File: config.mk
export PLATFORM = asap7
export DESIGN_NAME = scpu_mem_arb
export DESIGN_NICKNAME = d
export VERILOG_FILES = /design/src/rtl/scpu_mem_arb.sv
export SDC_FILE = /design/constraint.sdc
export NUM_CORES = 1
export LEC_CHECK = 0
export ABC_AREA = 0
export BUFFER_PORTS_ARGS = -buffer_cell BUFx4_ASAP7_75t_R
export CORE_MARGIN = 1.2
export CORE_UTILIZATION = 35
export CORNER = BC
export CTS_CLUSTER_DIAMETER = 40
export DETAILED_ROUTE_END_ITERATION = 8
export PLACE_DENSITY = 0.75
export SYNTH_ARGS = -nofsm -noshare
export SYNTH_HDL_FRONTEND = slang
export SYNTH_SLANG_ARGS = --single-unit
File: constraint.sdc
# times in ps, capacitances in fF
create_clock -name clk -period 216 [get_ports clk]
set_input_delay 10.8 -clock clk [delete_from_list [all_inputs] [get_ports clk]]
set_output_delay 10.8 -clock clk [all_outputs]
set_load 2 [all_outputs]
File: src/rtl/scpu_mem_arb.sv
// scpu_mem_arb: CPU/host arbiter for the shared 256x8 sync-read memory with starvation guard and bounded host lock
module scpu_mem_arb #(
    parameter int MAX_WAIT = 4,
    parameter int MAX_LOCK = 16
) (
    input  logic       clk,
    input  logic       rst,
    input  logic       cpu_req,
    input  logic       cpu_we,
    input  logic [7:0] cpu_addr,
    input  logic [7:0] cpu_wdata,
    output logic       cpu_gnt,
    output logic       cpu_rvalid,
    output logic [7:0] cpu_rdata,
    output logic       cpu_stall,
    input  logic       host_req,
    input  logic       host_we,
    input  logic [7:0] host_addr,
    input  logic [7:0] host_wdata,
    input  logic       host_lock,
    output logic       host_gnt,
    output logic       host_rvalid,
    output logic [7:0] host_rdata,
    output logic [7:0] mem_addr,
    output logic [7:0] mem_din,
    output logic       mem_wr,
    input  logic [7:0] mem_dout
);
    typedef enum logic {OPEN, LOCK} state_t;
    state_t     state;
    logic [3:0] starve_cnt;
    logic [7:0] lock_cnt;
    logic       relock_blk;
    logic [1:0] rd_owner;
    logic       host_owns;
    logic       host_turn;
    always_comb begin
        host_owns   = state == LOCK && host_lock;
        host_turn   = host_req && starve_cnt == 4'(MAX_WAIT);
        host_gnt    = !rst && (host_owns ? host_req : (host_turn || (host_req && !cpu_req)));
        cpu_gnt     = !rst && !host_owns && cpu_req && !host_turn;
        cpu_stall   = cpu_req && !cpu_gnt;
        mem_addr    = host_gnt ? host_addr : cpu_addr;
        mem_din     = host_gnt ? host_wdata : cpu_wdata;
        mem_wr      = host_gnt ? host_we : (cpu_gnt && cpu_we);
        cpu_rvalid  = !rst && rd_owner == 2'd1;
        host_rvalid = !rst && rd_owner == 2'd2;
        cpu_rdata   = cpu_rvalid ? mem_dout : 8'd0;
        host_rdata  = host_rvalid ? mem_dout : 8'd0;
    end
    always_ff @(posedge clk) begin
        if (rst) begin
            state      <= OPEN;
            starve_cnt <= 4'd0;
            lock_cnt   <= 8'd0;
            relock_blk <= 1'b0;
            rd_owner   <= 2'd0;
        end else begin
            rd_owner   <= (host_gnt && !host_we) ? 2'd2 : (cpu_gnt && !cpu_we) ? 2'd1 : 2'd0;
            starve_cnt <= (state == LOCK || host_gnt || !host_req) ? 4'd0
                        : starve_cnt + 4'(starve_cnt != 4'(MAX_WAIT));
            if (!host_lock) relock_blk <= 1'b0;
            if (state == OPEN) begin
                if (host_gnt && host_lock && !relock_blk) begin
                    state    <= LOCK;
                    lock_cnt <= 8'd1;
                end
            end else if (!host_lock) begin
                state <= OPEN;
            end else if (lock_cnt == 8'(MAX_LOCK)) begin
                state      <= OPEN;
                relock_blk <= 1'b1;
            end else begin
                lock_cnt <= lock_cnt + 8'd1;
            end
        end
    end
endmodule

==> results of run 1 <==
## worst max-delay path, cell delays in order (launching register included)
cell,delay (ps)
DFFHQNx1,46
NAND2x2,13
OA31x2,21
AO21x2,20
BUFx6f,16
INVx5,7
AND2x4,14
AO21x2,18
BUFx4f,13
## cell type report
class / count / area, µm²
clock buffer: 4 / 0.335
fill: 230 / 17.5
inverter: 14 / 0.729
multi-input combinational: 108 / 11.6
sequential: 16 / 4.67
tap: 50 / 1.46
timing repair buffer: 100 / 10.4
timing repair inverter: 3 / 0.262
## metal layers
metal  vias up  track usage [%]  part of all wire (%)
M7           -                0                     0
M1         689                -                     -
M3         110             10.8                    42
M2         789             12.7                    37
M4          53             2.07                    11
M5           0             3.78                    10
M6           0                0                     0
## what timing repair did
item | CTS | global route
hold endpoints to repair | 3 | 0
gates cloned | 0 | 4
setup buffers | 3 | 4
hold buffers | 5 | 0
endpoints found under the setup margin | 17 | 16
pin swaps | 1 | 8
gates resized for setup | 2 | 33
## stage by stage
stage	worst slack, ps	setup TNS [ps]	power, mW
detailed placement	22.1	0	0.214
global route	-4.08	-56.3	0.297
CTS	2.35	0	0.280
finish	2.66	0	0.289
global placement	24.5	0	0.213
floorplan	29.5	0	0.160
## kinds of logic (layout without fill, tap and decap cells)
logic type	Yosys count	in the layout
and+or+nand+nor	71	71
DFF	16	16
AOI/OAI and AO/OA	35	35
buffers and inverters	20	121
xor gates and xnor gates	2	2
## worst paths after layout
| path | start | endpoint | slack (ps) |
|---|---|---|---|
| worst max-delay path | starve_cnt[0]$_SDFF_PP0_ | mem_din[6] | 3 |
| worst min-delay path | rst | rd_owner[0]$_SDFF_PP0_ | 3 |
| worst max register to register | lock_cnt[0]$_SDFFE_PP0P_ | lock_cnt[1]$_SDFFE_PP0P_ | 36 |
| worst min register to register | lock_cnt[6]$_SDFFE_PP0P_ | lock_cnt[6]$_SDFFE_PP0P_ | 49 |
## where the power goes
group	internal [mW]	switching, mW	leakage (nW)
Clock	0.0299	0.0365	0.217
Sequential	0.113	0.00131	2.63
Combinational	0.0702	0.0386	18.9
Total	0.213	0.0765	21.7
## flip-flops by register name (all words and copies together), names as in the netlist
name and cells:
lock_cnt 8, starve_cnt 4, rd_owner 2, relock_blk 1, state 1
## synthesized netlist by cell type (all sizes together)
| library cell | n | area, µm² |
|---|---|---|
| OA31 | 1 | 0.219 |
| XOR2 | 2 | 0.321 |
| OAI21 | 6 | 0.700 |
| OA22 | 1 | 0.146 |
| OA211 | 5 | 0.583 |
| OR5 | 1 | 0.117 |
| INV | 14 | 0.729 |
| AND2 | 39 | 3.88 |
| AO21 | 19 | 1.78 |
| NOR2 | 4 | 0.350 |
| AND3 | 6 | 0.525 |
| OR3 | 8 | 0.700 |
| AO22 | 1 | 0.131 |
| BUF | 6 | 0.773 |
| OA21 | 1 | 0.102 |
| OR2 | 2 | 0.175 |
| DFFHQN | 16 | 4.67 |
| AND4 | 3 | 0.306 |
| OAI22 | 1 | 0.146 |
| NAND2 | 5 | 0.496 |
| AND5 | 3 | 0.525 |
==> out/metrics.yaml, run 1 <==
synth:
  synth_xor_xnor_area_share_pct: 1.85
  syn-num-nets: 191
  synth.distinct_cells: 29
  syn_area_per_cell_um2: 0.121
  syn_area_um2: 17.4
  yosys_warnings: 1
  synth_comb_area_leader: "simple AND/OR/NAND/NOR gates"
  synthAdderAreaFrac_pct: 0
  synth-seq-cells: 16
  synth_cells: 144
  synthSimpleGateAreaFrac_pct: 40.7
  synth-compound-area-share_pct: 21.9
  seq_area_frac_synth_pct: 26.9
job:
  maxCapViolations: 0
final_layout:
  final_cells: 295
  fin_nets: 293
  area_delta_synth_final_pct: 69.9
  final_common_cell: "BUFx4"
  diodes: 0
  final_cell_mix: "BUFx4, AND2x2, DFFHQNx1, AND2x4, BUFx4f"
  final_area_um2: 29.5
  drive_gt1_share_pct: 70.2
  final_core_util_pct: 62.7
floorplan:
  io_pins: 85
  dieArea_um2: 89.2
  fp.dieW_um: 9.44
  placement_rows: 25
  core_area_um2: 47.0
  die_h_um: 9.44
  initial_utilization_pct: 36.9
timing:
  worst_pin_slew_ps: 44.8
  hold_ws_ps: 3.31
  hold_viol_final: 0
  slew-limit-headroom_pct: 86.0
  drv_slew: 0
  finalSetupViolCount: 0
  fmax_mhz: 4690
  period_share_pct: 98.8
  post-route-min-period_ps: 213
  fin_skew_ps: 2.17
  rsz0062_at_grt: "true"
routing:
  drt_iter0_markers: 49
  viasPerCell: 5.56
  antenna_left: 0
  dr.pass1.iters: 2
  drc: 0
  wl_per_cell_um: 1.59
  wl_m3_um: 196
  wl_m2_um: 172
  wirelength_um: 469
  vias: 1641
  m4WireLength_um: 50
clocking:
  numCtsBuffers: 3
  root_buffer: "BUFx2"
  cts_num_sinks: 16
  clk_pin_slew_worst_paths_ps: 21
  cts_tree: "built"
  clkLatencyLatePin_ps: 32
  clockBufferDepth: 2
  htreeDepth: 1
placement:
  hpwlAfterDp_um: 373
  place_inst: 275
  place.gp.congestion: 0.513
  dpl_cell_area_um2: 26.9
  port-buffer-count: 84
worst_setup_path:
  critPathRequiredTime_ps: 205
  ff2ff_path_depth: 5
  cp-end-kind: "output pin"
  crit_fanout: 5
  start_kind: "flip-flop"
  critPathArrivalTime_ps: 203
  path_class: "reg2out"
global_route:
  grt_pass1_wl_um: 690
  grt_max_degree: 19
  gr-total-overflow: 0
  grt_pass1_vias: 1547
  groute.usage.overall_pct: 5.97
worst_hold_path:
  hold_depth: 3
  hp-class: "in2reg"
power:
  p_leak_nw: 21.7
  ir_drop_uv: 1800
  p_per_area_nw_per_um2: 9800
outcome:
  status: "finished clean"
(Power assumes the default switching activity.)
==> run 2, diff against run 1 <==
--- a/config.mk
+++ b/config.mk
@@ -7,6 +7,7 @@
 export LEC_CHECK = 0
 export ABC_AREA = 0
 export BUFFER_PORTS_ARGS = -buffer_cell BUFx4_ASAP7_75t_R
+export CORE_ASPECT_RATIO = 1.25
 export CORE_MARGIN = 1.2
 export CORE_UTILIZATION = 35
 export CORNER = BC
==> out/metrics.yaml, run 2 (synthesized netlist as in run 1, its figures left out) <==
routing:
  vias: 1621  # -1.2%
  wirelength_um: 454  # -3.2%
  dr.pass1.iters: 2  # unchanged
  antenna_left: 0  # unchanged
  wl_m2_um: 163  # -5.2%
  viasPerCell: 5.53  # -0.54%
  wl_per_cell_um: 1.55  # -2.5%
  wl_m3_um: 196  # unchanged
  drt_iter0_markers: 17  # -65%
  drc: 0  # unchanged
  m4WireLength_um: 31  # -38%
final_layout:
  final_common_cell: "BUFx4"
  area_delta_synth_final_pct: 63.4
  reg_top3: "lock_cnt: 8 flops, starve_cnt: 4 flops, rd_owner: 2 flops"
  drive_gt1_share_pct: 69.2  # -1.0 points
  diodes: 0  # unchanged
  top_register: "lock_cnt"
  largest_reg_flops: 8  # unchanged
  fin_nets: 285  # -2.7%
  final_core_util_pct: 60.4  # -2.3 points
  final_cell_mix: "BUFx4, AND2x2, DFFHQNx1, INVx1, AO21x1"
  final_area_um2: 28.4  # -3.8%
floorplan:
  fp.dieW_um: 8.70  # -7.9%
  placement_rows: 28  # +12%
  initial_utilization_pct: 37.0  # +0.057 points
  core_area_um2: 46.9  # -0.16%
  dieArea_um2: 89.4  # +0.25%
  die_h_um: 10.3  # +8.8%
  io_pins: 85  # unchanged
timing:
  post-route-min-period_ps: 215  # +1.28 ps
  drv_slew: 0  # unchanged
  period_share_pct: 99.4  # +0.59 points
  setup_tns_ps: 0  # unchanged
  hold_viol_final: 0  # unchanged
  fin_skew_ps: 2.34  # +0.164 ps
  finalSetupViolCount: 0  # unchanged
  fmax_mhz: 4660  # -0.60%
  slew-limit-headroom_pct: 86.3  # +0.25 points
  rsz0062_at_grt: "true"
  worst_pin_slew_ps: 44.0  # -0.808 ps
clocking:
  root_buffer: "BUFx2"
  cts_num_sinks: 16  # unchanged
  clk_pin_slew_worst_paths_ps: 21  # about the same
  clkLatencyLatePin_ps: 33  # about the same
  numCtsBuffers: 3  # unchanged
  cts_tree: "built"
  htreeDepth: 1  # unchanged
  clockBufferDepth: 2  # unchanged
worst_hold_path:
  hold_depth: 3  # unchanged
  hp-class: "in2reg"
global_route:
  groute.usage.overall_pct: 6.20  # +0.23 points
  grt_pass1_vias: 1529  # -1.2%
  gr-total-overflow: 0  # unchanged
  grt_pass1_wl_um: 725  # +5.1%
  grt_max_degree: 19  # unchanged
worst_setup_path:
  ff2ff_path_depth: 5  # unchanged
  path_cells: "NAND2x2 -> OA31x2 -> AO21x2 -> INVx8 -> AND2x4 -> AO21x2 -> BUFx4"
  critPathRequiredTime_ps: 205  # about the same
  critPathMaxStageDelay_ps: 46  # about the same
  critPathArrivalTime_ps: 204  # about the same
  crit_fanout: 18  # +13
  crit_slowest_cell: "DFFHQNx1"
  path_class: "reg2out"
  start_kind: "flip-flop"
  cp_common_cell: "AO21x2"
  path_depth: 7  # -1
  path_buf_inv: 2  # -1
  cp_top_family: "compound AO/OA/AOI/OAI gates"
  cp-end-kind: "output pin"
placement:
  place.gp.congestion: 0.520  # +1.4%
  port-buffer-count: 84  # unchanged
  hpwlAfterDp_um: 386  # +3.5%
  dpl_cell_area_um2: 27.1  # +0.65%
job:
  maxCapViolations: 0  # unchanged
outcome:
  status: "finished clean"
power:
  p_total_mw: 0.282  # -2.4%
  p_per_area_nw_per_um2: 9940  # +1.4%
  ir_drop_uv: 1940  # +8.1%
  p_leak_nw: 20.1  # -7.4%
## run 2: what timing repair did
| item | 4_1_cts | 5_1_grt |
|---|---|---|
| endpoints found under the hold margin | 3 | 1 |
| gates resized for setup | 2 | 12 |
| endpoints found under the setup margin | 17 | 16 |
| pin swaps | 1 | 1 |
| hold buffers | 4 | 1 |
| setup buffers | 3 | 0 |
## run 2: final cells by class
type,count,area [µm²]
Fill cell,253,18.6
Multi-Input combinational cell,108,11.3
Clock buffer,4,0.335
Timing Repair Buffer,95,9.68
Inverter,14,0.729
Tap cell,56,1.63
Sequential cell,16,4.67
## run 2: worst paths after layout
check	from	to	slack [ps]
setup / recovery	starve_cnt[3]$_SDFF_PP0_	mem_addr[6]	1
setup reg to reg	lock_cnt[0]$_SDFFE_PP0P_	lock_cnt[1]$_SDFFE_PP0P_	34
hold reg to reg	lock_cnt[6]$_SDFFE_PP0P_	lock_cnt[6]$_SDFFE_PP0P_	49
hold / removal	rst	rd_owner[0]$_SDFF_PP0_	4
## run 2: report_power, final
group          total (mW)  switching (mW)  internal (mW)
registers           0.114         0.00134          0.112
clock network      0.0673          0.0373         0.0300
logic               0.101          0.0353         0.0657
## run 2: per-stage QoR
stage,worst slack (ps),hold slack [ps],std cells
after CTS,1.73,0.102,292
after global routing,-5.17,4.48,293
after floorplan,29.5,7.20,144
after global placement,24.8,25.0,281
final,1.39,4.10,293
after detailed placement,23.0,24.9,281
## run 2: worst reg2reg max path, stage by stage (launching register included)
cell      delay [ps]
DFFHQNx1          52
AND4x1            29
AND5x2            33
OA22x2            31
AND2x2            21
OR3x1             11
## run 2: layer usage
layer	track usage, %	part of all wire [%]	vias to the layer above
M6	0	0	0
M3	11.3	43	107
M7	0	0	-
M1	-	-	673
M5	5.35	13	0
M4	1.68	6.8	55
M2	12.3	36	786
==> run 3, diff against run 2 <==
--- a/config.mk
+++ b/config.mk
@@ -13,7 +13,7 @@
 export CORNER = BC
 export CTS_CLUSTER_DIAMETER = 40
 export DETAILED_ROUTE_END_ITERATION = 8
-export PLACE_DENSITY = 0.75
+export PLACE_DENSITY = 0.73
 export SYNTH_ARGS = -nofsm -noshare
 export SYNTH_HDL_FRONTEND = slang
 export SYNTH_SLANG_ARGS = --single-unit
==> out/metrics.yaml, run 3 (synthesized netlist as in run 1, its figures left out) <==
placement:
  hpwlAfterDp_um: 407  # +5.3%
  place.gp.congestion: 0.540  # +3.8%
  place_inst: 281  # unchanged
  port-buffer-count: 84  # unchanged
  dpl_cell_area_um2: 27.1  # unchanged
routing:
  wl_per_cell_um: 1.63  # +4.9%
  vias: 1608  # -0.80%
  drc: 0  # unchanged
  drt_iter0_markers: 24  # +7
  viasPerCell: 5.53  # -0.12%
  antenna_left: 0  # unchanged
  dr.pass1.iters: 2  # unchanged
  wirelength_um: 473  # +4.2%
power:
  ir_drop_uv: 2220  # +14%
  internal-power_mw: 0.196  # -5.9%
  p_leak_nw: 19.8  # -1.7%
  power_frac_clock_pct: 19.8  # -4.1 points
  seq_power_share_pct: 42.9  # +2.5 points
  p_per_area_nw_per_um2: 9480  # -4.7%
  power_frac_comb_pct: 37.3  # +1.5 points
  switchingPower_mw: 0.0700  # -5.3%
  p_sw_share_pct: 26.3  # +0.11 points
final_layout:
  fin_nets: 284  # -0.35%
  final_area_um2: 28.1  # -1.1%
  drive_gt1_share_pct: 68.9  # -0.26 points
  diodes: 0  # unchanged
  largest_reg_flops: 8  # unchanged
  final_cells: 291  # -0.68%
  reg_top3: "lock_cnt: 8 flops, starve_cnt: 4 flops, rd_owner: 2 flops"
  num-fill-cells: 255  # +0.79%
  final_common_cell: "BUFx4"
  final_cell_mix: "BUFx4, AND2x2, DFFHQNx1, INVx1, AO21x1"
  area_delta_synth_final_pct: 61.5
  final_core_util_pct: 59.8  # -0.68 points
  top_register: "lock_cnt"
outcome:
  status: "finished clean"
clocking:
  clockBufferDepth: 2  # unchanged
  clk_pin_slew_worst_paths_ps: 19  # -2 ps
  cts_num_sinks: 16  # unchanged
  htreeDepth: 1  # unchanged
  clkLatencyLatePin_ps: 31  # about the same
  root_buffer: "BUFx2"
  numCtsBuffers: 3  # unchanged
  cts_tree: "built"
worst_hold_path:
  hp-start: "cpu_we"
  hp-class: "in2reg"
global_route:
  grt_pass1_wl_um: 750  # +3.4%
  grt_max_degree: 19  # unchanged
  gr-total-overflow: 0  # unchanged
  grt_pass1_vias: 1542  # +0.85%
  groute.usage.overall_pct: 6.53  # +0.34 points
worst_setup_path:
  critPathArrivalTime_ps: 202  # -2 ps
  cp-end-kind: "output pin"
  cp-startpoint: "starve_cnt[0]$_SDFF_PP0_"
  start_kind: "flip-flop"
  critPathRequiredTime_ps: 205  # about the same
  worstReg2RegStart: "lock_cnt[0]$_SDFFE_PP0P_"
  crit_fanout: 18  # unchanged
  path_class: "reg2out"
timing:
  period_share_pct: 98.5  # -0.88 points
  fmax_mhz: 4700  # +0.89%
  worst_pin_slew_ps: 45.2  # +1.27 ps
  hold_viol_final: 0  # unchanged
  rsz0062_at_grt: "true"
  setup_tns_ps: 0  # unchanged
  fin_skew_ps: 1.72  # -0.613 ps
  slew-limit-headroom_pct: 85.9  # -0.40 points
  finalSetupViolCount: 0  # unchanged
  drv_slew: 0  # unchanged
  post-route-min-period_ps: 213  # -1.90 ps
floorplan:
  dieArea_um2: 89.4  # unchanged
  initial_utilization_pct: 37.0  # unchanged
  placement_rows: 28  # unchanged
  core_area_um2: 46.9  # unchanged
  fp.dieW_um: 8.70  # unchanged
  die_h_um: 10.3  # unchanged
  io_pins: 85  # unchanged
job:
  maxCapViolations: 0  # unchanged
-- run 3: power by group through the flow --
stage | clock [mW] | sequential [mW] | combinational (mW)
3_3_place_gp | 0 | 0.118 | 0.0954
5_1_grt | 0.0574 | 0.114 | 0.103
4_1_cts | 0.0535 | 0.114 | 0.0980
3_5_place_dp | 0 | 0.118 | 0.0956
2_1_floorplan | 0 | 0.119 | 0.0412
6_report | 0.0527 | 0.114 | 0.0992
-- run 3: timing repair --
action,4_1_cts,5_1_grt
gates resized for setup,2,9
setup endpoints to repair,17,16
pin swaps,1,3
setup buffers,3,0
hold endpoints to repair,3,1
hold buffers,3,1
-- run 3: layout make-up --
type / instances / area [µm²] / share of cell area (%)
inverter: 14 / 0.729 / 2.60
multi-input combinational: 108 / 11.3 / 40.2
clock buffer: 3 / 0.219 / 0.780
sequential: 16 / 4.67 / 16.6
tap: 56 / 1.63 / 5.82
timing repair buffer: 94 / 9.54 / 34.0
-- run 3: final timing paths --
kind | endpoint | slack (ps) | cells past startpoint
hold reg to reg | lock_cnt[6]$_SDFFE_PP0P_ | 49 | 2
setup / recovery | mem_addr[4] | 3 | 7
setup reg to reg | lock_cnt[1]$_SDFFE_PP0P_ | 35 | 5
hold / removal | rd_owner[0]$_SDFF_PP0_ | 0.7 | 3
-- run 3: per-layer routing --
layer	wire, µm	vias to the layer above	share of wire (%)	global-route usage, %
M1	-	670	-	-
M2	166	771	35	12.6
M3	202	108	43	12.0
M4	35	59	7.4	1.77
M5	69	0	15	5.86
M6	0	0	0	0
M7	0	-	0	0
-- run 3: worst max-delay path, cell delays in order, from the launching register on --
cell and delay (ps):
DFFHQNx1 46, NAND2x2 13, OA31x2 21, AO21x2 24, INVx8 12, AND2x2 18
AO21x1 15, BUFx4 19
-- run 3: stage by stage --
stage / setup slack [ps] / total power [mW] / hold slack (ps)
final: 3.29 / 0.266 / 0.715
after global routing: -3.17 / 0.274 / -0.442
after CTS: 3.33 / 0.266 / 0.689
after detailed placement: 22.4 / 0.214 / 25.0
after global placement: 24.5 / 0.214 / 25.0
after floorplan: 29.5 / 0.160 / 7.20
